<file path="src/rtl/ofdm_cp_insert.sv">
// rtl/ofdm_cp_insert.sv - cyclic-prefix insertion for OFDM symbols
// Ping-pong symbol buffer; the read FSM replays the symbol tail as prefix, then the body.
module ofdm_cp_insert #(
  parameter int DATA_W = 16,
  parameter int NFFT   = 64,
  parameter int CP_MAX = 16
) (
  input  logic                         clk,
  input  logic                         rst_n,
  input  logic [$clog2(CP_MAX+1)-1:0]  cp_len,
  input  logic                         s_valid,
  output logic                         s_ready,
  input  logic [DATA_W-1:0]            s_data_i,
  input  logic [DATA_W-1:0]            s_data_q,
  input  logic                         s_last,
  output logic                         m_valid,
  input  logic                         m_ready,
  output logic [DATA_W-1:0]            m_data_i,
  output logic [DATA_W-1:0]            m_data_q,
  output logic                         m_first,
  output logic                         m_last,
  output logic                         err_framing
);

  localparam int AW  = $clog2(NFFT);
  localparam int CLW = $clog2(CP_MAX+1);

  typedef enum logic [1:0] {IDLE, CP, BODY} state_t;

  logic [DATA_W-1:0] mem_i [2*NFFT];
  logic [DATA_W-1:0] mem_q [2*NFFT];

  // Write side
  logic          run_q;
  logic [AW-1:0] wr_cnt_q;
  logic          wr_bank_q;
  logic [1:0]    full_q, full_d;
  logic          err_q;
  logic          rel_bank_q, rel_bank_d;

  // Read side and registered outputs
  state_t            state_q, state_d;
  logic              rd_bank_q, rd_bank_d;
  logic [AW-1:0]     rd_cnt_q, rd_cnt_d;
  logic [CLW-1:0]    len_q, len_d;
  logic              first_pend_q, first_pend_d;
  logic              mv_q, mv_d;
  logic [DATA_W-1:0] mdi_q, mdi_d, mdq_q, mdq_d;
  logic              mf_q, mf_d, ml_q, ml_d;

  logic              rel, wr_fire, wr_end, ld;
  logic [CLW-1:0]    len_in;
  logic [AW-1:0]     start_cnt;
  state_t            start_state;
  logic [DATA_W-1:0] rd_i, rd_q;

  // A bank released this cycle may be refilled in the same cycle
  assign rel     = mv_q & m_ready & ml_q;
  assign s_ready = run_q & (~full_q[wr_bank_q] | (rel & (rel_bank_q == wr_bank_q)));
  assign wr_fire = s_valid & s_ready;
  assign wr_end  = wr_fire & (wr_cnt_q == AW'(NFFT-1));

  always_ff @(posedge clk) begin
    if (wr_fire) begin
      mem_i[{wr_bank_q, wr_cnt_q}] <= s_data_i;
      mem_q[{wr_bank_q, wr_cnt_q}] <= s_data_q;
    end
  end

  assign rd_i = mem_i[{rd_bank_q, rd_cnt_q}];
  assign rd_q = mem_q[{rd_bank_q, rd_cnt_q}];

  always_comb begin
    full_d = full_q;
    if (rel)    full_d[rel_bank_q] = 1'b0;
    if (wr_end) full_d[wr_bank_q]  = 1'b1;
  end

  always_ff @(posedge clk or negedge rst_n) begin
    if (!rst_n) begin
      run_q     <= 1'b0;
      wr_cnt_q  <= '0;
      wr_bank_q <= 1'b0;
      full_q    <= 2'b00;
      err_q     <= 1'b0;
    end else begin
      run_q  <= 1'b1;
      full_q <= full_d;
      if (wr_fire) begin
        wr_cnt_q <= wr_cnt_q + 1'b1;
        if (s_last != (wr_cnt_q == AW'(NFFT-1))) err_q <= 1'b1;
        if (wr_end) wr_bank_q <= ~wr_bank_q;
      end
    end
  end

  assign len_in      = (32'(cp_len) > CP_MAX) ? CLW'(CP_MAX) : cp_len;
  assign start_state = (len_in == '0) ? BODY : CP;
  assign start_cnt   = (len_in == '0) ? '0 : AW'(NFFT - 32'(len_in));
  assign ld          = ~mv_q | m_ready;

  always_comb begin
    state_d      = state_q;
    rd_bank_d    = rd_bank_q;
    rd_cnt_d     = rd_cnt_q;
    len_d        = len_q;
    first_pend_d = first_pend_q;
    rel_bank_d   = rel_bank_q;
    mv_d         = mv_q;
    mdi_d        = mdi_q;
    mdq_d        = mdq_q;
    mf_d         = mf_q;
    ml_d         = ml_q;
    if (ld) begin
      mv_d = 1'b0;
      mf_d = 1'b0;
      ml_d = 1'b0;
    end
    case (state_q)
      IDLE: begin
        if (full_q[rd_bank_q]) begin
          len_d        = len_in;
          first_pend_d = 1'b1;
          state_d      = start_state;
          rd_cnt_d     = start_cnt;
        end
      end
      CP, BODY: begin
        if (ld) begin
          mv_d         = 1'b1;
          mdi_d        = rd_i;
          mdq_d        = rd_q;
          mf_d         = first_pend_q;
          first_pend_d = 1'b0;
          rd_cnt_d     = rd_cnt_q + 1'b1;
          if (rd_cnt_q == AW'(NFFT-1)) begin
            if (state_q == CP) begin
              state_d = BODY;
            end else begin
              // Chain straight into the next bank so symbols leave without bubbles
              ml_d       = 1'b1;
              rel_bank_d = rd_bank_q;
              rd_bank_d  = ~rd_bank_q;
              if (full_q[~rd_bank_q]) begin
                len_d        = len_in;
                first_pend_d = 1'b1;
                state_d      = start_state;
                rd_cnt_d     = start_cnt;
              end else begin
                state_d = IDLE;
              end
            end
          end
        end
      end
      default: state_d = IDLE;
    endcase
  end

  always_ff @(posedge clk or negedge rst_n) begin
    if (!rst_n) begin
      state_q      <= IDLE;
      rd_bank_q    <= 1'b0;
      rd_cnt_q     <= '0;
      len_q        <= '0;
      first_pend_q <= 1'b0;
      rel_bank_q   <= 1'b0;
      mv_q         <= 1'b0;
      mdi_q        <= '0;
      mdq_q        <= '0;
      mf_q         <= 1'b0;
      ml_q         <= 1'b0;
    end else begin
      state_q      <= state_d;
      rd_bank_q    <= rd_bank_d;
      rd_cnt_q     <= rd_cnt_d;
      len_q        <= len_d;
      first_pend_q <= first_pend_d;
      rel_bank_q   <= rel_bank_d;
      mv_q         <= mv_d;
      mdi_q        <= mdi_d;
      mdq_q        <= mdq_d;
      mf_q         <= mf_d;
      ml_q         <= ml_d;
    end
  end

  assign m_valid     = mv_q;
  assign m_data_i    = mdi_q;
  assign m_data_q    = mdq_q;
  assign m_first     = mf_q;
  assign m_last      = ml_q;
  assign err_framing = err_q;

endmodule
</file>
<file path="config.mk">
export PLATFORM = asap7
export DESIGN_NAME = ofdm_cp_insert
export DESIGN_NICKNAME = d
export VERILOG_FILES = /design/src/rtl/ofdm_cp_insert.sv
export SDC_FILE = /design/constraint.sdc
export NUM_CORES = 2
export LEC_CHECK = 0
export BUFFER_PORTS_ARGS = -buffer_cell BUFx2_ASAP7_75t_R
export CAP_MARGIN = 20
export CELL_PAD_IN_SITES_DETAIL_PLACEMENT = 0
export CELL_PAD_IN_SITES_GLOBAL_PLACEMENT = 1
export CORE_UTILIZATION = 51
export CORNER = WC
export DETAILED_ROUTE_END_ITERATION = 12
export GPL_TIMING_DRIVEN = 0
export PLACE_DENSITY_LB_ADDON = 0.1
export SLEW_MARGIN = 25
export SYNTH_ARGS = -nofsm -noshare
export SYNTH_HDL_FRONTEND = slang
export SYNTH_SLANG_ARGS = --single-unit
export TNS_END_PERCENT = 100
</file>
<file path="constraint.sdc">
# times in ps, capacitances in fF
create_clock -name clk -period 736 [get_ports clk]
set_input_delay 0 -clock clk [delete_from_list [all_inputs] [get_ports clk]]
set_output_delay 0 -clock clk [all_outputs]
set_load 10 [all_outputs]
</file>
== Word-level counts from Yosys, hierarchy flattened ==
Memories as Yosys holds them, arrays and structs flattened. A register that Yosys moved wholly into a read port is not among the register bits.
Index checks and enable logic that the tools add are counted.
Operators by class
  add/subtract/negate cells: 3
  bitwise gates (word level): 16
  muxes and demuxes: 46
  reductions and logical operators: 14
  eq/ne operators: 9
  multiply operators: 0
  $lt $le $gt $ge: 7
  divide/modulo/power cells: 0
  shifts and indexed selects: 0
Operator list (number)
  $mux 6: 6
  $mux 1: 26
  $mux 2: 8
  $add 6x1->6 const B: 2
  $eq 6x6->1 const B: 2
  $pmux 6 s2: 1
  $lt 1x2->1 const B: 4
  $and 1x1->1: 6
  $ne 2x2->1 const B: 3
  $reduce_and 2->1: 3
  $reduce_and 3->1: 2
  $sub 1x5->6 const A: 1
  $gt 5x5->1 const B: 1
  $logic_not 5->1: 1
  $mux 5: 1
  $not 1->1: 5
  $pmux 2 s2: 1
  $reduce_and 4->1: 1
  $and 2x2->2: 1
  $demux 1 s1: 2
  $eq 2x1->1 const B: 1
  $eq 2x2->1 const B: 1
  $ge 1x1->1 const B: 2
  $logic_and 1x1->1: 2
  other kinds (10): 12
Storage, ports and cells
  RAM bits: 4096
  bits in read-only memories: 0
  memories kept: 2
  register bits: 25
  latch bits: 0
  logic and storage cells: 110
  output and inout port bits: 37
  input bits: 42
Memory list
  mem_i: words 128, width 16, rd ports 1, clocked after memory_dff 1, write ports 1, RTL line 30  | logic [DATA_W-1:0] mem_i [2*NFFT];
  mem_q: words 128, width 16, rd ports 1, clocked after memory_dff 1, write ports 1, RTL line 31  | logic [DATA_W-1:0] mem_q [2*NFFT];

== Logic depth before layout (Yosys ltp) ==
  depth in word-level cells: 9
  depth in mapped cells: 12
  mapped depth without buffers: 7

== Worst setup path before layout ==
OpenSTA, ideal clock, no wires.
  path kind: register to register
  start point: register mv_q (netlist: m_valid)
  end point: memory mem_i[127][6]
  setup slack: 166.6 ps
  library setup time: 28.3 ps
  stages on the path, launching flop included: 10
  required time: 707.7 ps
  path buffers: 3
  arrival: 541.0 ps
  period minus slack after synthesis: 569.4 ps
  cells stage by stage: DFFASRHQNx1 OR2x2 OA31x2 OR5x1 BUFx4f OR3x1 BUFx2 BUFx2 NAND2x1 OA21x2
Between the ends
  word-level cells in the longest chain between the ends: 8
Ends and longest elaborated chain
  from (decl): RTL line 47  | logic mv_q, mv_d;
  from (signal assigned): RTL line 180  | mv_q <= mv_d;
  $and 1x1->1 (2 in series): RTL line 58  | assign rel = mv_q & m_ready & ml_q;
  $and 1x1->1: RTL line 59  | assign s_ready = run_q & (~full_q[wr_bank_q] | (rel & (rel_bank_q == wr_bank_q)));
  $or 1x1->1: RTL line 59
  $and 1x1->1: RTL line 59
  $and 1x1->1: RTL line 60  | assign wr_fire = s_valid & s_ready;
  $mux 1: RTL line 64  | if (wr_fire) begin
  $mux 1 (implied by the code): RTL line 65  | mem_i[{wr_bank_q, wr_cnt_q}] <= s_data_i;
  to (decl): RTL line 30
No other way between the ends.

==> metrics.md <==
| Metric | Value |
|---|---|
| Status | `finished with violations` |
| Failing checks | `negative setup slack` |
| GRT overflow | `0` |
| Main combinational cell family by area after synthesis | `compound AO/OA/AOI/OAI gates` |
| CTS sink count | `4153` |
| Depth of the worst register-to-register path | `13` |
| Worst relative slew slack | `0.0388` |
| Vias in the first global route | `188000` |
| # rows | `271` |
| Setup TNS | `-42658 ps` |
| Die Wd | `75.5 um` |
| Hold depth | `8` |
| Endpoints failing hold | `0` |
| Critical Path End Type | `flop` |
| Core area | `5370 sq um` |
| Max-slew violations | `0` |
| Minimum clock period | `849 ps` |
| Placed cells | `23100` |
| Clk Latency, worst-skew pair | `215 ps` |
| XOR/XNOR share of the synthesized area | `0.000640` |
| Hold WC Path Type | `in -> reg` |
| Largest net degree at the start of global routing | `25` |
| Max-cap viol count | `0` |
| Die height | `75.5 um` |
| Simple-gate area share of the yosys netlist | `0.223` |
| Die area | `5700 sq um` |
| Final nets | `23000` |
| Via density | `11.6` |
| Fraction of layout cells with a size suffix above 1 | `0.296` |
| Overall Global Routing Usage | `0.387` |
| Area delta synth->final | `12.4%` |
| Antenna Violating Nets Remaining | `0` |
| Cell area after synthesis | `2760 sq um` |
| First DRT Iteration DRCs | `10200` |
| Non-Filler Instances | `24000` |
| Initial core utilization | `0.513` |
| Adder-Cell Fraction of Synth Area | `0` |
| GP Congestion | `0.902` |
| Power consumption | `24.1 mW` |
| Worst-Margin Slew | `308 ps` |
| Fin Clk Skew | `34.8 ps` |
| DR WL/cell | `8.12 um` |
| Critical Path AT | `1025 ps` |
| Syn Area/Cell | `0.127 sq um` |
| Share of async-settable or async-resettable flops after synthesis | `0.0137` |
| Detailed Place HPWL | `143 mm` |
| TritonCTS clock tree | `done` |
| Fillers | `28600` |
| Fin util | `0.576` |
| Syn. warnings | `1` |
| Predominant post-synthesis flop cell | `DFFHQNx1` |
| Crit share post-route | `1.15` |
| Syn Inst Count | `21700` |
| Leak Pwr | `42400 nW` |
| Worst slack at placement | `-295 ps` |
| RSZ-0062 raised after global routing | `yes` |
| Top-area cell type share of the netlist area | `0.433` |
| Drt first pass iters | `6` |
| Post-synthesis sequential area ratio | `0.441` |
| CP Max Fanout | `9` |
| Worst VDD drop | `0.0104 V` |
| Final WL | `195 mm` |
| Root Buffer | `BUFx16f` |
| Io pins | `79` |
| Final WS setup | `-113 ps` |
| Fmax | `1180 MHz` |
| H-tree Lvls | `4` |
| Area leader, netlist | `DFFHQNx1` |
| First-pass GRT wire length | `226 mm` |
| P per Cell Area | `7780 nW/um^2` |
| WP data required | `911 ps` |
| CP Class | `reg -> reg` |
| Crit start category | `flop` |
| Num CTS Buffers | `234` |
| Clock buffer depth | `4` |
| Clock-pin transition on the worst setup and hold timing paths | `27 ps` |
| Antenna fix cells | `0` |
| IO Port Bufs | `45` |
| Top cells by area, synth | `DFFHQNx1 (43%), AO21x1 (13%), NOR2x1 (10%)` |
| Via count | `279000` |
| DRC | `0` |
| Distinct cells, synth | `50` |
| Post-synthesis compound-gate area fraction | `0.253` |
| # setup viols final | `1907` |
| Yosys reg bits | `4153` |
[sequential cells by signal (all words and copies together) (netlist names)]
signal / count
m_data_q: 16
m_first: 1
m_last: 1
state_q: 2
wr_cnt_q: 6
rd_bank_q: 1
m_data_i: 16
mem_q: 2048
m_valid: 1
mem_i: 2048
first_pend_q: 1
full_q: 2
wr_bank_q: 1
rd_cnt_q: 6
rel_bank_q: 1
err_framing: 1
run_q: 1
[report_power, final]
group,internal [mW],switching [mW]
registers,5.98,0.286
clock network,2.94,2.10
logic,4.00,8.74
total,12.9,11.1
[cell families (layout without fill, tap and decap cells)]
| family | after synthesis | after routing |
|---|---|---|
| XOR/XNOR | 11 | 11 |
| other | 1 | 58 |
| AND/OR/NAND/NOR | 6915 | 6915 |
| buffers and inverters | 3634 | 5044 |
| AO/OA/AOI/OAI | 6998 | 6998 |
| flip-flops | 4153 | 4153 |
[per-layer routing]
metal | wire length (um) | part of all wire | GRT usage
M2 | 40500 | 0.21 | 0.589
M5 | 28900 | 0.15 | 0.341
M7 | 2040 | 0.010 | 0.0179
M4 | 47200 | 0.24 | 0.394
M3 | 68200 | 0.35 | 0.586
M6 | 7960 | 0.041 | 0.0903
[repair_timing]
| item | CTS | global route |
|---|---|---|
| endpoints found under the setup margin | 2383 | 606 |
| pin swaps | 51 | 142 |
| resized for setup | 1061 | 866 |
| gates cloned | 2 | 10 |
| hold buffers | 265 | 3 |
| hold endpoints to repair | 3863 | 3 |
| setup buffers | 24 | 151 |
[Yosys cell counts, types with 6 or more instances]
cell type    instances
NOR2x1            3235
DFFASRHQNx1         57
AO222x2              9
OR5x1              151
BUFx3              256
AO21x1            4170
AO32x1              29
AND4x1              26
OA22x2              22
OA33x2              38
AO33x2              26
AO221x1             46
AO211x2              8
BUFx2             1893
AOI22x1              9
OR4x1              139
AOI21x1             19
AO22x1               7
AO31x2               7
OA222x2             17
XNOR2x2              9
AND2x2             717
OA21x2             792
NAND3x1              6
OR3x1              189
OAI21x1            144
DFFHQNx1          4096
AND3x1             194
INVx1             1466
OAI22x1            230
BUFx6f               7
OR2x2              109
OA211x2           1414
NAND2x1           2131
[cell type report]
class | instances | area [sq um] | area share
Inverter | 1469 | 64.5 | 0.0208
Tie cell | 58 | 2.54 | 0.000819
Sequential cell | 4153 | 1220 | 0.393
Clock buffer | 367 | 122 | 0.0395
Tap cell | 815 | 23.8 | 0.00767
Timing Repair Buffer | 1005 | 140 | 0.0452
Clock inverter | 59 | 7.13 | 0.00230
Multi-Input combinational cell | 13900 | 1320 | 0.425
Buffer | 2144 | 204 | 0.0659
[cells in the final DEF (no fill, tap or decap), types with 23 or more instances in the layout]
cell type / count
AND2x2: 706
AND3x1: 182
AO21x1: 4129
AO21x2: 41
AO221x1: 42
AO32x1: 25
AO33x2: 26
BUFx10: 230
BUFx12: 78
BUFx12f: 173
BUFx16f: 54
BUFx2: 1812
BUFx24: 228
BUFx3: 409
BUFx4: 23
BUFx4f: 174
BUFx6f: 312
DFFASRHQNx1: 57
DFFHQNx1: 4096
INVx1: 1460
INVx3: 35
NAND2x1: 2121
NOR2x1: 3233
OA211x2: 1414
OA21x2: 792
OA33x2: 38
OAI21x1: 144
OAI22x1: 230
OR2x2: 107
OR3x1: 189
OR4x1: 135
OR5x1: 148
TIEHIx1: 58
[through the flow]
step	hold slack (ps)	cell area, sq um
after detailed placement	29.2	2880
after floorplan	-28.2	2760
after CTS	0.793	3060
final	15.5	3100
after global placement	49.0	2790
after global routing	4.05	3100
[worst max-delay path, cell delays in order, from the launching register on]
cell and delay [ps]:
DFFASRHQNx1 116, BUFx3 50, INVx6 23, BUFx12f 35
BUFx12f 31, BUFx16f 51, BUFx12f 38, BUFx16f 50
NAND2x2 34, AO32x1 46, OA22x2 55, OAI22x1 47
AOI211x1 84, OA222x2 74
[worst paths after layout]
check / to / slack, ps / startpoint
worst max register to register: m_data_i[5] / -113 / rd_cnt_q[0]
worst min register to register: mem_i[15][4] / 79 / mem_i[15][4]
min in group asynchronous: m_data_q[4] / 40 / rst_n
max in group asynchronous: m_data_q[7] / 594 / rst_n
worst max-delay path: m_data_i[5] / -113 / rd_cnt_q[0]
worst min-delay path: mem_q[15][3] / 15 / s_data_q[3]
No activity file was read; power rests on OpenSTA's default activity.
